===== src/rtl/alu_result_tx.sv =====
// alu_result_tx: converts one binary result word per input beat into an ASCII
// hex byte stream (optionally zero-suppressed, "ERR" on error, CR/LF appended)
// on an 8-bit AXI-stream master. One message in flight at a time.
module alu_result_tx #(
    parameter int unsigned RESULT_WIDTH   = 32,
    parameter bit          INCLUDE_CRLF   = 1'b1,
    parameter bit          UPPERCASE      = 1'b1,
    parameter bit          SUPPRESS_ZEROS = 1'b1
) (
    input  logic                    aclk_i,
    input  logic                    arst_ni,
    input  logic [RESULT_WIDTH-1:0] s_axis_tdata_i,
    input  logic                    s_axis_tuser_i,
    input  logic                    s_axis_tvalid_i,
    output logic                    s_axis_tready_o,
    output logic [7:0]              m_axis_tdata_o,
    output logic                    m_axis_tvalid_o,
    output logic                    m_axis_tlast_o,
    input  logic                    m_axis_tready_i
);

    localparam int unsigned N    = RESULT_WIDTH / 4;
    // index register is shared between nibble position and "ERR" character position
    localparam int unsigned IDXW = ($clog2(N) > 2) ? $clog2(N) : 2;
    localparam logic [IDXW-1:0] TOP_IDX  = IDXW'(N - 1);
    localparam logic [IDXW-1:0] ERR_LAST = IDXW'(2);

    typedef enum logic [2:0] {
        S_IDLE,
        S_DIGIT,
        S_ERR,
        S_CR,
        S_LF
    } state_e;

    state_e                  state_q, state_d;
    logic [IDXW-1:0]         idx_q, idx_d;
    logic [RESULT_WIDTH-1:0] data_q, data_d;
    logic [7:0]              tdata_q, tdata_d;
    logic                    tvalid_q, tvalid_d;
    logic                    tlast_q, tlast_d;
    logic                    s_ready_q, s_ready_d;
    logic [IDXW-1:0]         start_idx;
    logic                    accept;
    logic                    fire;
    logic [3:0]              nib;

    function automatic logic [7:0] hex_ascii(input logic [3:0] n);
        logic [7:0] base;
        if (n < 4'd10) begin
            return 8'h30 + {4'h0, n};
        end
        base = UPPERCASE ? 8'h41 : 8'h61;
        return base + {4'h0, n} - 8'd10;
    endfunction

    assign accept = s_ready_q & s_axis_tvalid_i;
    assign fire   = tvalid_q & m_axis_tready_i;

    // First digit position for the incoming word: highest nonzero nibble, or the top nibble
    always_comb begin
        start_idx = SUPPRESS_ZEROS ? '0 : TOP_IDX;
        if (SUPPRESS_ZEROS) begin
            for (int unsigned i = 0; i < N; i++) begin
                if (s_axis_tdata_i[4*i +: 4] != 4'h0) begin
                    start_idx = IDXW'(i);
                end
            end
        end
    end

    // State register plus registered output stage
    always_ff @(posedge aclk_i) begin
        if (!arst_ni) begin
            state_q   <= S_IDLE;
            idx_q     <= '0;
            data_q    <= '0;
            tdata_q   <= '0;
            tvalid_q  <= 1'b0;
            tlast_q   <= 1'b0;
            s_ready_q <= 1'b0;
        end else begin
            state_q   <= state_d;
            idx_q     <= idx_d;
            data_q    <= data_d;
            tdata_q   <= tdata_d;
            tvalid_q  <= tvalid_d;
            tlast_q   <= tlast_d;
            s_ready_q <= s_ready_d;
        end
    end

    // Next-state: capture on accept, advance one character per output handshake
    always_comb begin
        state_d = state_q;
        idx_d   = idx_q;
        data_d  = data_q;
        unique case (state_q)
            S_IDLE: begin
                if (accept) begin
                    data_d = s_axis_tdata_i;
                    if (s_axis_tuser_i) begin
                        state_d = S_ERR;
                        idx_d   = '0;
                    end else begin
                        state_d = S_DIGIT;
                        idx_d   = start_idx;
                    end
                end
            end
            S_DIGIT: begin
                if (fire) begin
                    if (idx_q == '0) begin
                        state_d = INCLUDE_CRLF ? S_CR : S_IDLE;
                    end else begin
                        idx_d = idx_q - 1'b1;
                    end
                end
            end
            S_ERR: begin
                if (fire) begin
                    if (idx_q == ERR_LAST) begin
                        state_d = INCLUDE_CRLF ? S_CR : S_IDLE;
                    end else begin
                        idx_d = idx_q + 1'b1;
                    end
                end
            end
            S_CR: begin
                if (fire) begin
                    state_d = S_LF;
                end
            end
            S_LF: begin
                if (fire) begin
                    state_d = S_IDLE;
                end
            end
            default: begin
                state_d = S_IDLE;
            end
        endcase
    end

    // Output decode from the next state so every m_axis output is a plain register;
    // a stall keeps state_d/idx_d unchanged, so the registered byte holds.
    always_comb begin
        nib       = 4'(data_d >> {idx_d, 2'b00});
        tvalid_d  = (state_d != S_IDLE);
        s_ready_d = (state_d == S_IDLE);
        tdata_d   = 8'h00;
        unique case (state_d)
            S_DIGIT: tdata_d = hex_ascii(nib);
            S_ERR:   tdata_d = (idx_d == '0) ? 8'h45 : 8'h52;
            S_CR:    tdata_d = 8'h0D;
            S_LF:    tdata_d = 8'h0A;
            default: tdata_d = 8'h00;
        endcase
        tlast_d = (state_d == S_LF) ||
                  (!INCLUDE_CRLF && (((state_d == S_DIGIT) && (idx_d == '0)) ||
                                     ((state_d == S_ERR) && (idx_d == ERR_LAST))));
    end

    assign s_axis_tready_o = s_ready_q;
    assign m_axis_tdata_o  = tdata_q;
    assign m_axis_tvalid_o = tvalid_q;
    assign m_axis_tlast_o  = tlast_q;

endmodule


===== config.mk =====
export PLATFORM = ihp-sg13g2
export DESIGN_NAME = alu_result_tx
export DESIGN_NICKNAME = d
export VERILOG_FILES = /design/src/rtl/alu_result_tx.sv
export SDC_FILE = /design/constraint.sdc
export NUM_CORES = 1
export LEC_CHECK = 0
export BUFFER_PORTS_ARGS = -buffer_cell sg13g2_buf_2
export CORE_MARGIN = 25
export CORE_UTILIZATION = 50
export CTS_CLUSTER_DIAMETER = 150
export DETAILED_ROUTE_END_ITERATION = 8
export PLACE_DENSITY = 0.72
export SETUP_SLACK_MARGIN = 0.5
export SYNTH_ARGS = -nofsm -noshare
export SYNTH_HDL_FRONTEND = slang
export SYNTH_SLANG_ARGS = --single-unit

===== constraint.sdc =====
create_clock -name aclk_i -period 4.7 [get_ports aclk_i]
set_input_delay 0.47 -clock aclk_i [delete_from_list [all_inputs] [get_ports aclk_i]]
set_output_delay 0.47 -clock aclk_i [all_outputs]
set_load 0.03 [all_outputs]

==> results.txt, run 1 <==
Outcome: completed
Setup bufs post-CTS: 0
Measured slew at the worst slew-check pin: 687.1 ps
Sequential cell area: 0.002302 mm^2
Row Count: 27
Fraction of layout cells with a size suffix above 1: 0.1316
Critical path startpoint category: primary input
Int Pwr: 841.0 uW
Final Cycle Share: 0.5444
Routing usage on Metal3: 0.1046
Initial antenna violation count: 0
CTS Buf Count: 9
Die height: 155.6 um
I/O pin count: 48
Vias/cell: 6.196
Crit Path Category: primary input to flop
Die Span X: 155.6 um
Most frequent cell after synthesis: dfrbpq_1
Critical path's most frequent cell: mux4_1
Metal4 GRT Util: 0.001900
Fin cells: 433
Gate power share: 0.304
Worst slew margin: 0.7260
#FFs+latches synth: 47
Tap cells: 0
Clock Tree Buf Depth: 2
Worst-Skew Late Latency: 240 ps
Fin crit period: 2559 ps
Overflow after GRT: 0
Number of diodes: 0
PD cells: 177.1 mW/mm^2
Min-Delay Path Class: flop to flop
YS warnings: 1
DR WL/cell: 26.52 um
Worst-path maximum fanout: 8
Sw Share: 0.2529
Final Routed Wirelength: 11490 um
GRT Metal2 Usage: 0.1664
DRC marker count from the first detailed-route iteration: 252
Overall Global Routing Usage: 0.06642
# clock sinks: 47
CTS tree: built
Half-perimeter wire length after placement: 9253 um
CTS resizes: 0
Synth top area share: 0.4131
Placed instance count: 423
CP max-delay cell: buf_1
Maximum vdd drop: 2.235 mV
Hold_buf cts: 0
Routed wl Metal4: 417 um
Avg Inst Size Synth: 16.89 um^2
Vias: 2683
Root Driver: buf_4
Setup_tns: 0 ps
CP arrival: 2680 ps
Drt first pass iters: 4
Largest area contributor in the netlist: dfrbpq_1
DR WL Metal3: 5200 um
Setup violators final: 0
PnR Total Power: 1126 uW
Antenna Violating Nets Remaining: 0
Grt peak-use layer: Metal2
Largest net degree at the start of global routing: 9
First-pass GRT wire length: 18050 um
Fmax: 0.3908 GHz
Synth cell count leaders: dfrbpq_1 (47), a21oi_1 (44), o21ai_1 (36)
Worst path buffer plus inverter count: 2
Critical path required time: 4820 ps
Area growth syn-to-layout: 14.06%
Max-fanout violation count: 0
Core ar.: 0.01073 mm^2
PortBufs: 46
Die area: 0.02421 mm^2
Synth unique cells: 34
Sw Pwr: 284.8 uW
Mapped Cells: 330
Worst-path cell chain: buf_2 -> nand3b_1 -> nor3_2 -> nor2b_1 -> or4_1 -> buf_1 -> mux4_1 -> mux4_1 -> nor4_1 -> nand2b_1
Fillers: 618
Critical path's largest stage delay: 350 ps
Clock skew: 9.947 ps
Top FF cell, synth: dfrbpq_1
Clock power share: 0.143
RSZ-0062 raised after global routing: no
Starting Density: 0.5195
DRC Markers: 0
Vias in the first global route: 2789
Multi-input combinational cell area: 0.002823 mm^2
Mapped cell area: 0.005574 mm^2
GPL Wtd Cong: 0.5003
Sequential cell area fraction in the yosys report: 0.4131
Nature of the critical path endpoint: flop
Final Max Tran Viols: 0
Crit-path leading delay family: simple AND/OR/NAND/NOR gates
Max H-tree Level: 3
Metal2 WL: 5867 um
Reg clk slew, reported paths: 40 ps
Fin nets: 471
Leak pwr: 0.2925 uW
Max Cap Viol: 0
Sequential share of power: 0.553
Largest cells by area after synthesis: dfrbpq_1 (41%), mux4_1 (17%), a21oi_1 (7.2%)
Final hold viol count: 0
Final core utilization: 0.5926
-- area by class of cell --
class                           count  share of cell area
Tie cell                           48             0.05479
Inverter                           26             0.02226
Multi-Input combinational cell    230              0.4441
Clock inverter                      1           0.0008562
Sequential cell                    47              0.3622
Clock buffer                        9             0.02055
Timing Repair Buffer               72             0.09532
-- logic make-up after synthesis --
group	Yosys count	synth area share
and+or+nand+nor	115	0.1823
AOI/OAI and AO/OA	88	0.1474
buffers and inverters	51	0.07780
DFF	47	0.4131
muxes	26	0.1742
other	2	0.002604
xor gates and xnor gates	1	0.002604
-- cells in the final DEF (no fill, tap or decap), drive strengths merged, types with 2 or more instances in the layout --
cell	n
a21o	3
a21oi	44
a22oi	4
and2	12
buf	81
dfrbpq	47
inv	27
mux4	25
nand2	31
nand2b	4
nand3	5
nand3b	4
nand4	2
nor2	27
nor2b	6
nor3	6
nor4	8
o21ai	36
or2	3
or4	4
tiehi	47
-- per-layer routing --
| layer | vias up | part of all wire |
|---|---|---|
| Metal5 | - | 0 |
| Metal3 | 70 | 0.45 |
| Metal4 | 0 | 0.036 |
| Metal1 | 1394 | - |
| Metal2 | 1219 | 0.51 |
-- power groups by stage --
stage          sequential, uW  combinational [uW]  clock (uW)
4_1_cts                   623                 340         165
3_5_place_dp              630                 339           0
2_1_floorplan             641                 260           0
5_1_grt                   627                 370         181
6_report                  623                 343         161
3_3_place_gp              630                 333           0
-- worst min-delay path, stage by stage, from the launching register on --
cell and delay (ps):
dfrbpq_1 180, o21ai_1 50, a21oi_1 50
-- flip-flops by register name, summed over array words and instances, names as in the netlist --
name	cells
data_q	32
idx_q	3
m_axis_tdata_o	7
m_axis_tvalid_o	1
s_axis_tready_o	1
state_q	3
-- worst paths after layout --
kind / startpoint / endpoint / slack, ps / cells after the start
setup / recovery: s_axis_tvalid_i / m_axis_tdata_o[3] / 2140 / 10
setup reg to reg: state_q[2] / m_axis_tdata_o[3] / 2150 / 9
hold / removal: data_q[21] / data_q[21] / 310 / 2
hold reg to reg: data_q[21] / data_q[21] / 310 / 2
-- through the flow --
| step | instance area (um^2) | hold slack, ps | worst slack, ps |
|---|---|---|---|
| final | 6358 | 312.8 | 2141 |
| after global routing | 6358 | 331.0 | 1959 |
| after CTS | 6358 | 309.9 | 2170 |
| after detailed placement | 6222 | 298.0 | 1939 |
| after global placement | 6222 | 294.9 | 2021 |
| after floorplan | 5908 | 279.9 | 2721 |
Note: power is estimated with default switching activity, not from simulation.
==> inputs of run 2 (changes only) <==
PLACE_DENSITY = 0.75   (was 0.72)
clock period = 2.2 ns   (was 4.7 ns; I/O delays follow)
==> results.txt, run 2 (synthesis results as in run 1) <==
Outcome: completed
Fillers: 550 (-11%)
Reg clk slew, reported paths: 50 ps (about the same)
Number of diodes: 0 (unchanged)
Root Driver: buf_4
Half-perimeter wire length after placement: 9414 um (+1.7%)
Gate power share: 0.335 (+0.031)
Crit Path Category: flop to flop
Critical path startpoint category: flop
Overflow after GRT: 0 (unchanged)
Fin nets: 515 (+9.3%)
Final Routed Wirelength: 12380 um (+7.8%)
Sw Pwr: 664.9 uW (+130%)
Fin crit period: 1842 ps
Sequential share of power: 0.516 (-0.037)
Max H-tree Level: 3 (unchanged)
Leak pwr: 0.2711 uW (-7.3%)
Critical path required time: 2320 ps (-2500 ps)
Max Cap Viol: 0 (unchanged)
Final Max Tran Viols: 0 (unchanged)
CTS tree: built
Core ar.: 0.01073 mm^2 (unchanged)
Hold_buf cts: 0 (unchanged)
Die area: 0.02421 mm^2 (unchanged)
Int Pwr: 1921 uW (+130%)
Placement Cell Area: 0.006301 mm^2 (+1.3%)
Drt first pass iters: 4 (unchanged)
Final hold viol count: 0 (unchanged)
Fmax: 0.5427 GHz
Area growth syn-to-layout: 24.77%
Fin cells: 483 (+12%)
Die height: 155.6 um (unchanged)
Placed instance count: 431 (+1.9%)
Tap cells: 0 (unchanged)
Row Count: 27 (unchanged)
# clock sinks: 47 (unchanged)
PD cells: 371.9 mW/mm^2 (+110%)
Vias/cell: 5.915 (-4.5%)
Antenna Violating Nets Remaining: 0 (unchanged)
GPL Wtd Cong: 0.5012 (+0.18%)
Overall Global Routing Usage: 0.07077 (+0.004348)
Clock Tree Buf Depth: 2 (unchanged)
I/O pin count: 48 (unchanged)
Sw Share: 0.2570 (+0.004151)
Setup_tns: 0 ps (unchanged)
Vias in the first global route: 2889 (+3.6%)
RSZ-0062 raised after global routing: yes
Initial antenna violation count: 0 (unchanged)
Post-route design area: 0.006955 mm^2 (+9.4%)
Most frequent cells in the layout: buf_2 (61), buf_1 (50), tiehi (47)
Nature of the critical path endpoint: flop
Setup violators final: 0 (unchanged)
Fraction of layout cells with a size suffix above 1: 0.2091 (+0.07747)
Maximum vdd drop: 3.805 mV (+70%)
Largest net degree at the start of global routing: 9 (unchanged)
DRC marker count from the first detailed-route iteration: 210 (-17%)
Vias: 2857 (+6.5%)
Max-fanout violation count: 0 (unchanged)
Largest register FFs: 32 (unchanged)
Clock skew: 9.304 ps (-0.6427 ps)
DRC Markers: 0 (unchanged)
Worst-path maximum fanout: 8 (unchanged)
PortBufs: 46 (unchanged)
Min-Delay Path Class: primary input to flop
First-pass GRT wire length: 19060 um (+5.6%)
CTS Buf Count: 9 (unchanged)
Starting Density: 0.5195 (unchanged)
DR WL/cell: 25.63 um (-3.4%)
Largest Register: data_q
Worst slew margin: 0.9061 (+0.1802)
Commonest non-fill, non-tap cell in the layout: buf_2
Measured slew at the worst slew-check pin: 235.4 ps (-451.7 ps)
Die Span X: 155.6 um (unchanged)
Clock power share: 0.149 (+0.006)
Worst-Skew Late Latency: 240 ps (about the same)
Final Cycle Share: 0.8375
CP arrival: 1960 ps (-720 ps)
-- run 2: cell types whose count changed in the layout (fill, tap and decap cells not counted), moves of 5 or more --
cell      previous run  this run
dfrbpq_1            47        41
buf_8                0         5
buf_1               26        50
buf_2               46        61
dfrbpq_2             0         6
buf_4                9        15
-- run 2: power by group through the flow --
| stage | Clock (uW) | Sequential [uW] | Combinational, uW |
|---|---|---|---|
| final | 385 | 1330 | 867 |
| after global routing | 433 | 1340 | 928 |
| after detailed placement | 0 | 1350 | 739 |
| after floorplan | 0 | 1370 | 572 |
| after global placement | 0 | 1350 | 726 |
| after CTS | 395 | 1330 | 827 |
-- run 2: worst max-delay path, cell delays in order (launching register included) --
cell and delay, ps:
dfrbpq_2 210, buf_8 80, nand3_1 130, nor3_2 130
a22oi_1 110, nand3_1 100, buf_8 120, mux4_1 250
mux4_1 260, buf_2 110, nor2b_1 60, nand4_1 100
nand3_1 70
-- run 2: metal layers --
layer	vias up	GRT usage	wire length, um
Metal1	1483	-	-
Metal2	1290	0.1873	6815
Metal5	-	0	0
Metal3	84	0.1046	5192
Metal4	0	0.0009498	370
-- run 2: metrics by stage --
stage | total power [uW] | utilization | hold slack [ps] | setup slack, ps
after floorplan | 1941 | - | 279.9 | 447.1
after global placement | 2072 | 0.5874 | 294.3 | 105.9
after detailed placement | 2087 | 0.5874 | 298.9 | 71.85
after CTS | 2556 | 0.6399 | 151.6 | 431.3
after global routing | 2701 | 0.6482 | 133.6 | 261.9
final | 2587 | 0.6482 | 167.9 | 357.5
-- run 2: final timing paths --
| check | start | to | slack [ps] | cells after the start |
|---|---|---|---|---|
| hold / removal | s_axis_tdata_i[0] | data_q[0] | 170 | 3 |
| setup reg to reg | state_q[1] | m_axis_tdata_o[1] | 360 | 12 |
| setup / recovery | state_q[1] | m_axis_tdata_o[1] | 360 | 12 |
| hold reg to reg | data_q[22] | data_q[22] | 310 | 2 |
-- run 2: what timing repair did --
item,4_1_cts,5_1_grt
cloned,0,0
endpoints found under the setup margin,7,7
pin swaps,18,10
setup buffers,29,7
resized for setup,34,7
-- run 2: area by class of cell --
cell class              instances  area, um^2  share of cell area
multi-input cells             230        2894              0.4161
clock buffers                  15       174.2             0.02505
tie cells                      48       348.4             0.05009
inverters                      26       141.5             0.02035
repair buffers                116        1078              0.1550
flip-flops and latches         47        2313              0.3326
clock inverters                 1       5.443           0.0007827
==> inputs of run 3 (changes only) <==
PLACE_DENSITY = 0.72   (was 0.75)
clock period = 1.85 ns   (was 2.2 ns; I/O delays follow)
==> results.txt, run 3 (synthesis results as in run 1) <==
Outcome: completed
Fillers: 563 (+2.4%)
PD cells: 432.7 mW/mm^2 (+16%)
Clock skew: 13.67 ps (+4.363 ps)
Largest Register: data_q
Final Cycle Share: 0.9977 (+0.1603)
Critical path startpoint category: flop
Initial antenna violation count: 0 (unchanged)
Final worst setup slack: 4.172 ps (-353.4 ps)
Overall Global Routing Usage: 0.07300 (+0.002236)
Number of diodes: 0 (unchanged)
PortBufs: 46 (unchanged)
CP Launch Point: state_q[2]
Final hold viol count: 0 (unchanged)
Routed wl Metal4: 869 um (+130%)
Drt first pass iters: 5 (+1)
Row Count: 27 (unchanged)
Clock power share: 0.150 (about the same)
Die height: 155.6 um (unchanged)
Vias in the first global route: 3071 (+6.3%)
Nature of the critical path endpoint: flop
Vias/cell: 5.791 (-2.1%)
Sw Share: 0.2593 (+0.002257)
Crit-path leading delay family: simple AND/OR/NAND/NOR gates
Final core utilization: 0.6636 (+0.01539)
Clock Tree Buf Depth: 2 (unchanged)
Commonest non-fill, non-tap cell in the layout: buf_1
Post-route design area: 0.007120 mm^2 (+2.4%)
Fraction of layout cells with a size suffix above 1: 0.1702 (-0.03890)
DRC marker count from the first detailed-route iteration: 205 (-2.4%)
Vias: 2994 (+4.8%)
CP max-delay cell: mux4_1
Maximum vdd drop: 4.077 mV (+7.2%)
Measured slew at the worst slew-check pin: 255.6 ps (+20.17 ps)
Fin nets: 549 (+6.6%)
Worst-Skew Late Latency: 240 ps (about the same)
Max Used Layer: Metal4
Gate power share: 0.336 (about the same)
Sequential share of power: 0.514 (-0.002)
DR WL/cell: 24.43 um (-4.7%)
GPL Wtd Cong: 0.5026 (+0.28%)
Worst-path maximum fanout: 8 (unchanged)
CP arrival: 1960 ps (about the same)
CTS Buf Count: 9 (unchanged)
Worst-path cell chain: nand3b_1 -> buf_4 -> nor3_2 -> buf_1 -> o21ai_1 -> nand3_1 -> buf_8 -> mux4_1 -> mux4_1 -> buf_1 -> nor4_1 -> nand2b_1
Metal2 WL: 6445 um (-5.4%)
Tap cells: 0 (unchanged)
I/O pin count: 48 (unchanged)
Die area: 0.02421 mm^2 (unchanged)
DRC Markers: 0 (unchanged)
Critical path required time: 1970 ps (-350 ps)
Setup_tns: 0 ps (unchanged)
Crit Path Category: flop to flop
Core ar.: 0.01073 mm^2 (unchanged)
DR WL Metal3: 5314 um (+2.3%)
Fin crit period: 1846 ps (+3.356 ps)
Max-fanout violation count: 0 (unchanged)
Reg clk slew, reported paths: 40 ps (about the same)
Fmax: 0.5418 GHz (-0.18%)
Antenna Violating Nets Remaining: 0 (unchanged)
Setup violators final: 0 (unchanged)
Most frequent cells in the layout: buf_1 (90), buf_2 (58), tiehi (47)
Worst hold start: s_axis_tdata_i[1]
Final Routed Wirelength: 12630 um (+2.0%)
Place WS: -132.6 ps (-204.5 ps)
Final Max Tran Viols: 0 (unchanged)
# clock sinks: 47 (unchanged)
Worst slew margin: 0.8981 (-0.008045)
Area growth syn-to-layout: 27.73%
Int Pwr: 2282 uW (+19%)
Largest net degree at the start of global routing: 9 (unchanged)
Sw Pwr: 798.9 uW (+20%)
Largest register FFs: 32 (unchanged)
Hold_buf cts: 0 (unchanged)
Root Driver: buf_4
RSZ-0062 raised after global routing: yes
Leak pwr: 0.2574 uW (-5.1%)
Worst r2r src: state_q[2]
Starting Density: 0.5195 (unchanged)
Critical path's largest stage delay: 270 ps (about the same)
Max H-tree Level: 3 (unchanged)
Die Span X: 155.6 um (unchanged)
Min-Delay Path Class: primary input to flop
Worst path buffer plus inverter count: 4 (+1)
Placement Cell Area: 0.006748 mm^2 (+7.1%)
Overflow after GRT: 0 (unchanged)
Half-perimeter wire length after placement: 10160 um (+8.0%)
First-pass GRT wire length: 19820 um (+4.0%)
CTS tree: built
Max Cap Viol: 0 (unchanged)
[run 3: tightest hold or removal path: cells and delay by family]
family | cells | cell delay [ps]
buf+inv | 1 | 60
compound gates | 1 | 50
simple gates | 1 | 30
[run 3: through the flow]
step                hold WS (ps)  cells  power, uW
global placement           289.3    485       2549
global route               105.2    517       3228
finish                     128.4    517       3081
CTS                        116.9    509       3058
detailed placement         298.3    485       2569
floorplan                  279.9    376       2308
[run 3: final cells by class]
type | instances | area (um^2) | share of cell area
inverters | 26 | 141.5 | 0.01988
clock buffers | 15 | 174.2 | 0.02446
tie cells | 48 | 348.4 | 0.04893
multi-input cells | 230 | 2852 | 0.4006
clock inverters | 1 | 5.443 | 0.0007645
repair buffers | 150 | 1288 | 0.1809
flip-flops and latches | 47 | 2310 | 0.3244
[run 3: power groups by stage]
stage                     registers, uW  logic, uW  clock network [uW]
after global placement             1600        949                   0
final                              1580       1030                 462
after global routing               1590       1120                 519
after detailed placement           1600        967                   0
after CTS                          1580        999                 476
after floorplan                    1630        680                   0
[run 3: metal layers]
layer	global-route usage	vias up
Metal5	0	-
Metal4	0.007789	0
Metal3	0.1090	122
Metal2	0.1850	1309
Metal1	-	1563
[run 3: timing repair]
action / 4_1_cts / 5_1_grt
cloned: 0 / 0
setup buffers: 8 / 8
resized for setup: 10 / 9
endpoints found under the setup margin: 21 / 36
pin swaps: 6 / 6
[run 3: worst paths after layout]
path	end	slack (ps)	depth (start not counted)
hold reg to reg	data_q[28]	310	2
setup / recovery	m_axis_tdata_o[3]	4	12
setup reg to reg	m_axis_tdata_o[3]	4	12
hold / removal	data_q[1]	130	3
